$ cat src/rtl/cpu_pkg.sv
// -----------------------------------------------------------------------------
// cpu_pkg
// Shared definitions for the small 8-bit-instruction CPU:
//   - instruction / PC / data widths
//   - opcode constants (upper nibble of an instruction word)
//   - fetch-unit FSM state encoding
//   - pcIncr(): next sequential PC, wrapping 15 -> 0
// -----------------------------------------------------------------------------
package cpu_pkg;

   localparam int INSTR_W = 8;
   localparam int PC_W    = 4;
   localparam int DATA_W  = 4;

   localparam logic [3:0] OP_NOP  = 4'b0000;
   localparam logic [3:0] OP_ADD  = 4'b0001;
   localparam logic [3:0] OP_SUB  = 4'b0010;
   localparam logic [3:0] OP_AND  = 4'b0011;
   localparam logic [3:0] OP_OR   = 4'b0100;
   localparam logic [3:0] OP_XOR  = 4'b0101;
   localparam logic [3:0] OP_NOT  = 4'b0110;
   localparam logic [3:0] OP_SHL  = 4'b0111;
   localparam logic [3:0] OP_SHR  = 4'b1000;
   localparam logic [3:0] OP_LDI  = 4'b1001;
   localparam logic [3:0] OP_LD   = 4'b1010;
   localparam logic [3:0] OP_ST   = 4'b1011;
   localparam logic [3:0] OP_MOV  = 4'b1100;
   localparam logic [3:0] OP_JMP  = 4'b1101;
   localparam logic [3:0] OP_JZ   = 4'b1110;
   localparam logic [3:0] OP_HALT = 4'b1111;

   typedef enum logic [1:0] {
      IDLE  = 2'd0,
      FETCH = 2'd1,
      FULL  = 2'd2
   } fetchState_e;

   // Sequential PC; the 4-bit result wraps 15 -> 0 on its own.
   function automatic logic [PC_W-1:0] pcIncr(input logic [PC_W-1:0] pc);
      return pc + 1'b1;
   endfunction

endpackage

$ cat src/rtl/pc_fetch_unit_if.sv
// -----------------------------------------------------------------------------
// pc_fetch_unit_if
// Instruction-ROM read bus between the fetch unit and the ROM.
//   MemReq   : read request, held high while a read is outstanding
//   MemAddr  : read address, stable for the whole request
//   MemValid : one-cycle response strobe
//   MemData  : instruction word, valid in the MemValid cycle
// Modports: master = fetch unit, slave = ROM.
// -----------------------------------------------------------------------------
interface pc_fetch_unit_if;
   import cpu_pkg::*;

   logic               MemReq;
   logic [PC_W-1:0]    MemAddr;
   logic               MemValid;
   logic [INSTR_W-1:0] MemData;

   modport master (output MemReq, MemAddr, input MemValid, MemData);
   modport slave  (input MemReq, MemAddr, output MemValid, MemData);

endinterface

$ cat src/rtl/pc_register.sv
// -----------------------------------------------------------------------------
// pc_register
// Program counter and its next-PC mux.
//   Clk, CLB        : clock, asynchronous active-low reset (PC -> 0)
//   IncPC, LoadPC   : update strobes; LoadPC has priority
//   SelPC           : jump-target select, 1 = immTarget, 0 = regTarget
//   immTarget       : IR operand field
//   regTarget       : register-file value
//   PC              : current program counter
//   pcNext          : value PC takes at the coming edge
// -----------------------------------------------------------------------------
module pc_register
   import cpu_pkg::*;
(
   input  logic              Clk,
   input  logic              CLB,
   input  logic              IncPC,
   input  logic              LoadPC,
   input  logic              SelPC,
   input  logic [DATA_W-1:0] immTarget,
   input  logic [DATA_W-1:0] regTarget,
   output logic [PC_W-1:0]   PC,
   output logic [PC_W-1:0]   pcNext
);

   always_comb begin
      pcNext = PC;
      if (LoadPC) begin
         pcNext = SelPC ? immTarget : regTarget;
      end else if (IncPC) begin
         pcNext = pcIncr(PC);
      end
   end

   always_ff @(posedge Clk or negedge CLB) begin
      if (!CLB) begin
         PC <= '0;
      end else begin
         PC <= pcNext;
      end
   end

endmodule

$ cat src/rtl/pc_fetch_unit.sv
// -----------------------------------------------------------------------------
// pc_fetch_unit
// Holds the PC, prefetches the instruction at the fetch address into a
// one-entry tagged buffer and transfers it into IR on controller request.
//   Clk, CLB          : clock, asynchronous active-low reset
//   LoadIR            : request IR <= instruction at PC
//   IncPC, LoadPC     : PC update strobes (LoadPC wins)
//   SelPC             : jump target, 1 = IR operand, 0 = RegData
//   RegData           : register-file jump target
//   memBus            : instruction-ROM read bus (master side)
//   Opcode, Operand   : IR[7:4] / IR[3:0], forced to 0 while IRValid = 0
//   PC                : current program counter
//   IRValid           : IR holds a fetched instruction
// -----------------------------------------------------------------------------
module pc_fetch_unit
   import cpu_pkg::*;
(
   input  logic                    Clk,
   input  logic                    CLB,
   input  logic                    LoadIR,
   input  logic                    IncPC,
   input  logic                    LoadPC,
   input  logic                    SelPC,
   input  logic [DATA_W-1:0]       RegData,
   pc_fetch_unit_if.master         memBus,
   output logic [3:0]              Opcode,
   output logic [3:0]              Operand,
   output logic [PC_W-1:0]         PC,
   output logic                    IRValid
);

   fetchState_e        state, stateNxt;
   logic [INSTR_W-1:0] ir;
   logic               irValid;
   logic [INSTR_W-1:0] bufData;
   logic [PC_W-1:0]    bufTag;
   logic               bufValid;
   logic               pending, pendingNxt;
   logic [PC_W-1:0]    loadAddr, loadAddrNxt;
   logic [PC_W-1:0]    reqAddr;
   logic [PC_W-1:0]    pcNext;
   logic [PC_W-1:0]    fetchAddr, fetchAddrNxt;
   logic               hit, irHit, fillOk;
   logic               irFromBuf, irFromMem;
   logic               launch, bufWrite, bufClear;

   pc_register uPc (
      .Clk       (Clk),
      .CLB       (CLB),
      .IncPC     (IncPC),
      .LoadPC    (LoadPC),
      .SelPC     (SelPC),
      .immTarget (ir[3:0]),
      .regTarget (RegData),
      .PC        (PC),
      .pcNext    (pcNext)
   );

   // An outstanding IR load redirects fetching to the address it asked for.
   assign fetchAddr = pending ? loadAddr : PC;
   assign hit       = bufValid && (bufTag == fetchAddr);
   // A new LoadIR always wants the pre-update PC, even while another is pending.
   assign irHit     = bufValid && (bufTag == PC);
   // Response is usable only if the address it was issued for is still wanted.
   assign fillOk    = (state == FETCH) && memBus.MemValid && (reqAddr == fetchAddr);

   // IR source selection; the newest LoadIR replaces any pending one.
   always_comb begin
      irFromBuf   = 1'b0;
      irFromMem   = 1'b0;
      pendingNxt  = pending;
      loadAddrNxt = loadAddr;
      if (LoadIR) begin
         if (irHit) begin
            irFromBuf = 1'b1;
         end else if (fillOk && (reqAddr == PC)) begin
            // Response for PC arrives on the request edge: take it directly.
            irFromMem = 1'b1;
         end else begin
            pendingNxt  = 1'b1;
            loadAddrNxt = PC;
         end
      end else if (pending) begin
         if (hit) begin
            irFromBuf = 1'b1;
         end else if (fillOk) begin
            irFromMem = 1'b1;
         end
      end
      if (irFromBuf || irFromMem) begin
         pendingNxt = 1'b0;
      end
   end

   // Prefetch FSM; launch re-latches the request address for the next FETCH cycle.
   always_comb begin
      stateNxt = state;
      launch   = 1'b0;
      bufWrite = 1'b0;
      bufClear = 1'b0;
      case (state)
         IDLE: begin
            stateNxt = FETCH;
            launch   = 1'b1;
         end
         FETCH: begin
            if (memBus.MemValid) begin
               if (fillOk && !irFromMem) begin
                  bufWrite = 1'b1;
                  stateNxt = FULL;
               end else begin
                  // Stale data, or data already consumed by IR: ask again.
                  launch = 1'b1;
               end
            end
         end
         FULL: begin
            if (irFromBuf || !hit) begin
               bufClear = 1'b1;
               stateNxt = FETCH;
               launch   = 1'b1;
            end
         end
         default: begin
            stateNxt = IDLE;
         end
      endcase
      fetchAddrNxt = pendingNxt ? loadAddrNxt : pcNext;
   end

   always_ff @(posedge Clk or negedge CLB) begin
      if (!CLB) begin
         state    <= IDLE;
         reqAddr  <= '0;
         ir       <= '0;
         irValid  <= 1'b0;
         bufData  <= '0;
         bufTag   <= '0;
         bufValid <= 1'b0;
         pending  <= 1'b0;
         loadAddr <= '0;
      end else begin
         state    <= stateNxt;
         pending  <= pendingNxt;
         loadAddr <= loadAddrNxt;
         if (launch) begin
            reqAddr <= fetchAddrNxt;
         end
         if (irFromBuf) begin
            ir      <= bufData;
            irValid <= 1'b1;
         end else if (irFromMem) begin
            ir      <= memBus.MemData;
            irValid <= 1'b1;
         end else if (LoadIR) begin
            irValid <= 1'b0;
         end
         if (bufWrite) begin
            bufValid <= 1'b1;
            bufTag   <= reqAddr;
            bufData  <= memBus.MemData;
         end else if (bufClear || irFromBuf) begin
            bufValid <= 1'b0;
         end
      end
   end

   assign memBus.MemReq  = (state == FETCH);
   assign memBus.MemAddr = reqAddr;
   assign IRValid        = irValid;
   assign Opcode         = irValid ? ir[7:4] : 4'b0000;
   assign Operand        = irValid ? ir[3:0] : 4'b0000;

endmodule

$ cat src/flat_wrapper.sv
// flat-port wrapper written by rule: the top's interface ports become plain ports
module pc_fetch_unit_flat import cpu_pkg::*;
  (Clk, CLB, LoadIR, IncPC, LoadPC, SelPC, RegData, Opcode, Operand, PC, IRValid, memBus_MemReq, memBus_MemAddr, memBus_MemValid, memBus_MemData);
  pc_fetch_unit_if memBus_i ();
  input  logic Clk;
  input  logic CLB;
  input  logic LoadIR;
  input  logic IncPC;
  input  logic LoadPC;
  input  logic SelPC;
  input  logic [DATA_W-1:0] RegData;
  output logic [3:0] Opcode;
  output logic [3:0] Operand;
  output logic [PC_W-1:0] PC;
  output logic IRValid;
  output wire logic [$bits(memBus_i.MemReq)-1:0] memBus_MemReq;
  output wire logic [$bits(memBus_i.MemAddr)-1:0] memBus_MemAddr;
  input wire logic [$bits(memBus_i.MemValid)-1:0] memBus_MemValid;
  input wire logic [$bits(memBus_i.MemData)-1:0] memBus_MemData;
  assign memBus_MemReq = memBus_i.MemReq;
  assign memBus_MemAddr = memBus_i.MemAddr;
  assign memBus_i.MemValid = memBus_MemValid;
  assign memBus_i.MemData = memBus_MemData;
  pc_fetch_unit u_core (.Clk(Clk), .CLB(CLB), .LoadIR(LoadIR), .IncPC(IncPC), .LoadPC(LoadPC), .SelPC(SelPC), .RegData(RegData), .memBus(memBus_i), .Opcode(Opcode), .Operand(Operand), .PC(PC), .IRValid(IRValid));
endmodule
$ cat config.mk
export PLATFORM = ihp-sg13g2
export DESIGN_NAME = pc_fetch_unit_flat
export DESIGN_NICKNAME = d
export VERILOG_FILES = /design/src/rtl/cpu_pkg.sv /design/src/rtl/pc_fetch_unit_if.sv /design/src/rtl/pc_register.sv /design/src/rtl/pc_fetch_unit.sv /design/src/flat_wrapper.sv
export SDC_FILE = /design/constraint.sdc
export NUM_CORES = 1
export LEC_CHECK = 0
export ABC_AREA = 1
export ABC_CLOCK_PERIOD_IN_PS = 1360
export BUFFER_PORTS_ARGS = -buffer_cell sg13g2_buf_2
export CAP_MARGIN = 40
export CORE_MARGIN = 30
export CORE_UTILIZATION = 51
export DETAILED_ROUTE_END_ITERATION = 10
export GPL_TIMING_DRIVEN = 0
export PLACE_DENSITY_LB_ADDON = 0.12
export SLEW_MARGIN = 5
export SYNTH_ARGS = -nofsm -noshare
export SYNTH_HDL_FRONTEND = slang
export SYNTH_SLANG_ARGS = --single-unit
$ cat constraint.sdc
create_clock -name Clk -period 1.36 [get_ports Clk]
set_input_delay 0 -clock Clk [delete_from_list [all_inputs] [get_ports Clk]]
set_output_delay 0 -clock Clk [all_outputs]
set_load 0.02 [all_outputs]
==> summary.txt, run 1 <==
Outcome
  – Outcome: finished with violations
  – Violated checks: setup timing

Timing
  – Max Freq: 662 MHz
  – Endpoints failing setup: 29
  – Final Cycle Share: 1.11
  – Minimum clock period: ~1.5 ns
  – Slew Limit Headroom: 0.902
  – RSZ-0062 raised after global routing: true
  – Slew Limit Fails: 0
  – Final worst slack: -0.152 ns
  – Skew final: around 0.0056 ns
  – Min Hold Slack: roughly 0.0092 ns
  – Final hold violation count: 0
  – Worst Tran Pin Value: approximately 0.24 ns
  – Max-fanout violation count: 0
  – Setup tns final: -2.93 ns

Die
  – # IOs: 37
  – Initial Util: 0.517
  – Die H: 147 um
  – Die X: ~150 um
  – Tapcells: 0
  – Full die area: approximately 22000 um2
  – Core ar.: 7550 um2
  – Site Rows: 23

Flow run
  – Maxcap violations: 0

Synthesis
  – Syn nets: slightly above 300
  – Yosys warning total: 1
  – Seq/Total Area, Yosys: 0.464
  – Yosys cell types: 24
  – Cells after Synth: around 290
  – #FFs+latches synth: 37
  – Mean Syn Cell Area: around 13 um2
  – Post-Syn Area: just under 4000 um2

Clock tree
  – CTS clk-pin slew, worst paths: around 0.040 ns
  – CTS H-Tree Depth: 3
  – CTS tree: done
  – Worst-Skew Late Latency: between 0.2 and 0.25 ns
  – CTS root buf: buf_4
  – Number of buffers created by CTS: 9
  – Clk sinks: 37
  – Clock Tree Buf Depth: 2

Cells and area
  – # diodes: 0
  – Fin nets: between 400 and 500
  – Most common cell after layout, fill and taps aside: nand2_1
  – Finished Cell Area: roughly 5300 um2
  – Most frequent cells in the layout: nand2_1, inv_1, buf_2, dfrbpq_1, nand2_2
  – Area grow syn2layout: 35.8%
  – Layout cell share with drive strength beyond 1: 0.293

Critical path
  – Max stage delay on crit path: 0.23 ns
  – Critical path arrival: 1.60 ns
  – Setup crit start kind: flop
  – Reg2Reg Depth: 14
  – Critical-path cell list: inv_4, nand2_2, nand2_1, nand2_1, nand2_1, nand3_1, nor2b_2, nand3_1, buf_1, nand2_2, buf_1, buf_8, a21oi_2, o21ai_1
  – CP required: between 1 and 1.5 ns
  – CP dominant cell by count: nand2_1
  – CP Capture Type: flop
  – Crit-path max FO: 6
  – Worst setup path class: flop to flop
  – CP max-delay cell: dfrbpq_2

Power
  – Seq pwr share: 0.514
  – Clock power share: 0.114
  – Comb pwr share: 0.372
  – Overall power: roughly 0.0044 W
  – VDD IR-drop max: just over 8 mV
  – Psw: approximately 0.0014 W
  – Power Density: about 840 nW/um2
  – Pint: 0.00307 W
  – Net Sw Frac: 0.309
  – P_leak: 184 nW

Route
  – Antenna viol nets, final: 0
  – DR DRC count: 0
  – WL per Instance: between 20 and 25 um
  – DRT Wirelength: 9.24 mm
  – Routed wl Metal3: 3.90 mm
  – Routed length on Metal2: ~5 mm
  – Routed vias/inst: 5.56
  – First DRT Iteration DRCs: 148
  – DRT Pass-1 Iters: 4
  – Max layer used: Metal5
  – DR vias: ~2200
  – Metal4 wire length: 341 um

Place
  – Placed cell area: between 4000 and 5000 um2
  – Final HPWL DP: 6.35 mm
  – Routability cong.: around 0.48
  – PortBufs: 36

Global route
  – Gr usage total: 0.0556
  – Gr ovfl total: 0
  – Initial antenna violation count: 0
  – First-pass GRT wire length: ~13 mm
  – Largest net degree at the start of global routing: 9
  – Vias in the first global route: around 2100

Worst hold path
  – Hold Path Class: input pin to flop
  – Hold depth: 3
## worst paths after layout
kind | slack (ns) | to | start
min reg2reg | 0.29 | u_core.ir[6] | u_core.ir[6]
max in group asynchronous | 0.45 | u_core.loadAddr[0] | CLB
min | 0.009 | u_core.uPc.PC[3] | RegData[3]
max reg2reg | -0.15 | u_core.ir[4] | u_core.pending
max | -0.15 | u_core.ir[4] | u_core.pending
min in group asynchronous | 0.35 | u_core.memBus.MemAddr[3] | CLB
## critical path: cells and delay by family (launching register included)
| family | cells | cell delay (ns) |
|---|---|---|
| buffers and inverters | 4 | 0.35 |
| AOI/OAI and AO/OA | 2 | 0.19 |
| and+or+nand+nor | 8 | 0.60 |
| DFF | 1 | 0.23 |
## per-layer routing
layer / GRT usage / vias up
Metal1: - / 1128
Metal2: 0.138 / 961
Metal3: 0.0897 / 73
Metal4: 0 / 2
Metal5: 0 / -
## power by group through the flow
stage | Clock, W | Combinational, W | Sequential (W)
finish | 0.000508 | 0.00165 | 0.00228
CTS | 0.000519 | 0.00146 | 0.00227
global placement | 0 | 0.00126 | 0.00226
floorplan | 0 | 0.000883 | 0.00225
global route | 0.000557 | 0.00183 | 0.00231
detailed placement | 0 | 0.00129 | 0.00227
## registers in the layout (all words and copies together) (netlist names)
name	flops
u_core.pending	1
u_core.bufData	8
u_core.uPc.PC	4
u_core.memBus.MemAddr	4
u_core.loadAddr	4
u_core.ir	8
u_core.bufTag	4
u_core.state	2
u_core.IRValid	1
u_core.bufValid	1
## stage by stage
stage	util	std cells	worst slack, ns
after floorplan	-	292	0.0319
after global placement	0.560	328	-0.248
after detailed placement	0.571	339	-0.475
after CTS	0.656	384	-0.0761
after global routing	0.702	389	-0.286
final	0.702	389	-0.152
## what timing repair did
item,4_1_cts,5_1_grt
gates cloned,0,0
pin swaps,10,7
hold buffers,10,0
setup buffers,25,8
resized for setup,34,36
endpoints found under the setup margin,29,29
hold endpoints to repair,17,0
## cells in the mapped netlist
master    count  share of area
inv_4         1         0.0028
xor2_1        3          0.011
nand2_1      70           0.13
nor2_2        1         0.0028
nor3_1        2         0.0046
nand2b_1      4         0.0093
nand4_1       1         0.0028
inv_1        48          0.067
o21ai_1      21          0.049
nor2b_1       2         0.0046
a21oi_1      17          0.040
xnor2_1       8          0.030
nand3_1      27          0.063
a22oi_1       3         0.0083
buf_1         2         0.0037
nand2_2      12          0.033
buf_4         1         0.0037
nor3_2        1         0.0042
nor2_1       19          0.035
nand3b_1      2         0.0065
nor2b_2       3         0.0098
buf_2         3         0.0070
dfrbpq_1     37           0.46
inv_2         4         0.0074
## cell type report
class,instances,area (um2)
fill,349,2250
clock inverter,3,16.3
multi-input combinational,196,1820
inverter,53,310
buffer,4,105
timing repair buffer,87,1100
sequential,37,1820
clock buffer,9,131
## kinds of logic (layout without fill, tap and decap cells)
| kind of cell | Yosys count | count (layout) | synth area share |
|---|---|---|---|
| AO/OA/AOI/OAI | 41 | 41 | 0.0967 |
| XOR/XNOR | 11 | 11 | 0.0409 |
| buffers and inverters | 59 | 156 | 0.0916 |
| flip-flops | 37 | 37 | 0.464 |
| AND/OR/NAND/NOR | 144 | 144 | 0.306 |
Note: power is estimated with default switching activity, not from simulation.
==> run 2: changes to the inputs <==
SYNTH_HIERARCHICAL = 1   (was not set)
==> run 2 against run 1 <==
  * The run still ends with setup timing unresolved
  * Count of clock-buffer cells in the layout grew 4
  * Sequential power rose by 3%
  * Design area rose by 4.1%
  * Critical endpoint is now u_core/memBus.MemAddr[2]
==> summary.txt, run 2 <==
Route
  – Routed wl Metal3: 3.68 mm (-5.6%)
  – WL per Instance: 22.8 um (-3.8%)
  – DR DRC count: 0 (unchanged)
  – Routed vias/inst: 5.49 (-1.3%)
  – Metal4 wire length: 421 um (+23%)
  – Antenna viol nets, final: 0 (unchanged)
  – Routed length on Metal2: 5.01 mm (+0.48%)
  – Max layer used: Metal4
  – DR vias: 2191 (+1.2%)
  – DRT Wirelength: 9.12 mm (-1.3%)
  – DRT Pass-1 Iters: 4 (unchanged)
  – First DRT Iteration DRCs: 156 (+5.4%)

Global route
  – Initial antenna violation count: 0 (unchanged)
  – Largest net degree at the start of global routing: 9 (unchanged)
  – First-pass GRT wire length: 13.5 mm (+0.69%)
  – Gr ovfl total: 0 (unchanged)
  – Vias in the first global route: 2118 (-0.24%)
  – Gr usage total: 0.0556 (unchanged)

Synthesis
  – Commonest cells post-synth: nand2_1, inv_1, dfrbpq_1
  – Leading area contributor after synthesis: dfrbpq_1
  – Top FF cell, synth: dfrbpq_1
  – Share of the synthesized area in the top cell type: 0.461 (-0.00323)
  – Yosys cell types: 22 (-8.3%)
  – Syn nets: 311 (unchanged)
  – #FFs+latches synth: 37 (unchanged)
  – Seq/Total Area, Yosys: 0.461 (-0.00323)
  – Mean Syn Cell Area: 13.5 um2 (+0.70%)
  – Post-Syn Area: 3930 um2 (+0.70%)
  – Cells after Synth: 292 (unchanged)
  – Count leader, synth: nand2_1
  – Synth area leaders: dfrbpq_1, nand2_1, nand3_1
  – Yosys warning total: 5 (+4)

Die
  – Tapcells: 0 (unchanged)
  – Die X: 148 um (+0.21%)
  – # IOs: 37 (unchanged)
  – Full die area: 21800 um2 (+0.41%)
  – Initial Util: 0.517 (+0.000744)
  – Site Rows: 23 (unchanged)
  – Core ar.: 7600 um2 (+0.55%)
  – Die H: 148 um (+0.21%)

Timing
  – Final hold violation count: 0 (unchanged)
  – Skew final: 0.0113 ns (+0.00565 ns)
  – Worst Tran Pin Value: 0.235 ns (-0.0100 ns)
  – Slew Limit Headroom: 0.906 (+0.00400)
  – Max Freq: 652 MHz (-1.4%)
  – Endpoints failing setup: 27 (-6.9%)
  – Final worst slack: -0.173 ns (-0.0215 ns)
  – Slew Limit Fails: 0 (unchanged)
  – Final Cycle Share: 1.13 (+0.0158)
  – RSZ-0062 raised after global routing: true
  – Max-fanout violation count: 0 (unchanged)
  – Minimum clock period: 1.53 ns (+0.0215 ns)

Worst hold path
  – Hold depth: 3 (unchanged)
  – Hold Path Class: input pin to flop
  – Hold Startpoint: RegData[3]
  – Hold Path End: u_core/uPc/PC[3]

Clock tree
  – CTS tree: done
  – CTS root buf: buf_4
  – Worst-Skew Late Latency: 0.23 ns (about the same)
  – Number of buffers created by CTS: 9 (unchanged)
  – CTS H-Tree Depth: 3 (unchanged)
  – Clock Tree Buf Depth: 2 (unchanged)
  – Clk sinks: 37 (unchanged)
  – CTS clk-pin slew, worst paths: 0.04 ns (about the same)

Critical path
  – Crit-path max FO: 8 (+2)
  – Critical-path cell list: buf_8, xor2_1, nor3_1, and2_2, nor2_2, nor2b_2, buf_1, nor3_2, buf_2, buf_8, nand3_1, nand3_1, nand2_1
  – CP Capture Type: flop
  – Worst setup path class: flop to flop
  – R2r startpoint: u_core/uPc/PC[0]
  – Setup crit start kind: flop
  – Max stage delay on crit path: 0.19 ns (-0.04 ns)
  – CP max-delay cell: dfrbpq_2
  – Critical path arrival: 1.64 ns (+0.04 ns)
  – Reg2Reg Depth: 13 (-1)
  – CP required: 1.46 ns (about the same)
  – Reg2reg setup slack: -0.17 ns (-0.02 ns)
  – Reg-to-reg endpoint: u_core/memBus.MemAddr[2]

Place
  – Placed cell area: 4380 um2 (+1.7%)
  – Final HPWL DP: 6.51 mm (+2.6%)
  – Routability cong.: 0.504 (+3.9%)
  – PortBufs: 36 (unchanged)
  – Dpl cells: 344 (+1.5%)

Power
  – Power Density: 912 nW/um2 (+8.9%)
  – P_leak: 174 nW (-5.4%)
  – VDD IR-drop max: 16.6 mV (+110%)

Cells and area
  – Layout cell share with drive strength beyond 1: 0.363 (+0.0703)
  – Area grow syn2layout: 40.4%
  – Finished Cell Area: 5520 um2 (+4.1%)
  – Regs by FF count: u_core/bufData x8, u_core/ir x8
  – Most common cell after layout, fill and taps aside: inv_1
  – Fin nets: 413 (+1.5%)
  – Register Area: 1820 um2 (unchanged)
  – Most frequent cells in the layout: inv_1, buf_2, nand2_2, nand2_1, dfrbpq_1
  – Post-route non-filler standard cell count: 399 (+2.6%)
  – # diodes: 0 (unchanged)
  – Multi-input logic area: 1930 um2 (+6.3%)
  – Final-layout fill cell count: 365 (+4.6%)

Flow run
  – Maxcap violations: 0 (unchanged)

Outcome
  – Violated checks: setup timing
  – Outcome: finished with violations
[run 2: changes by cell type after synthesis, sizes merged, moves of 3 or more]
cell / previous run / this run
a21oi: 17 / 10
a22oi: 3 / 0
inv: 53 / 48
nand3: 27 / 31
o21ai: 21 / 31
xnor2: 8 / 5
[run 2: metal layers]
layer	global-route usage	vias to the layer above
Metal1	-	1153
Metal2	0.146	978
Metal3	0.0824	60
Metal4	0.00125	0
Metal5	0	-
[run 2: area by class of cell]
type                    instances  share of cell area
clock buffers                  13              0.0289
repair buffers                 91               0.210
multi-input cells             201               0.350
plain buffers                   6              0.0253
clock inverters                 3             0.00296
flip-flops and latches         37               0.330
inverters                      48              0.0526
[run 2: metrics by stage]
step	util	power, W	TNS (ns)	setup slack, ns	hold WS (ns)
global route	0.726	0.00533	-4.59	-0.253	0.0165
detailed placement	0.577	0.00387	-12.07	-0.633	0.194
global placement	0.562	0.00380	-4.90	-0.215	0.186
CTS	0.681	0.00477	-0.469	-0.0684	0.00171
finish	0.726	0.00503	-2.62	-0.173	0.0316
floorplan	-	0.00337	0	0.0104	0.0813
[run 2: critical path: cells and delay by family, from the launching register on]
family	cells	cell delay, ns
flip-flops	1	0.19
buffers and inverters	4	0.39
AND/OR/NAND/NOR	8	0.73
XOR/XNOR	1	0.11
[run 2: how the worst max path moves through the flow]
stage / startpoint / to / slack (ns)
floorplan: u_core/uPc/PC[3] / u_core/memBus.MemAddr[0] / 0.01
global placement: u_core/uPc/PC[3] / u_core/ir[6] / -0.21
detailed placement: u_core/uPc/PC[0] / u_core/bufTag[0] / -0.63
CTS: u_core/pending / u_core/memBus.MemAddr[2] / -0.07
global route: u_core/pending / u_core/memBus.MemAddr[2] / -0.25
finish: u_core/uPc/PC[0] / u_core/memBus.MemAddr[2] / -0.17
[run 2: kinds of logic after synthesis]
kind of cell | after synthesis | share of synthesized area
AND/OR/NAND/NOR | 151 | 0.326
XOR/XNOR | 9 | 0.0332
buffers and inverters | 54 | 0.0849
AO/OA/AOI/OAI | 41 | 0.0946
flip-flops | 37 | 0.461
[run 2: what timing repair did]
action	4_1_cts	5_1_grt
endpoints found under the hold margin	9	1
hold buffers	9	1
setup buffers	17	15
gates resized for setup	56	39
endpoints found under the setup margin	33	30
pin swaps	18	14
cloned	0	0
[run 2: report_power, final]
part	total, W	switching, W	internal (W)
combinational	0.00214	0.00109	0.00105
sequential	0.00235	0.000264	0.00208
clock	0.000545	0.000263	0.000282
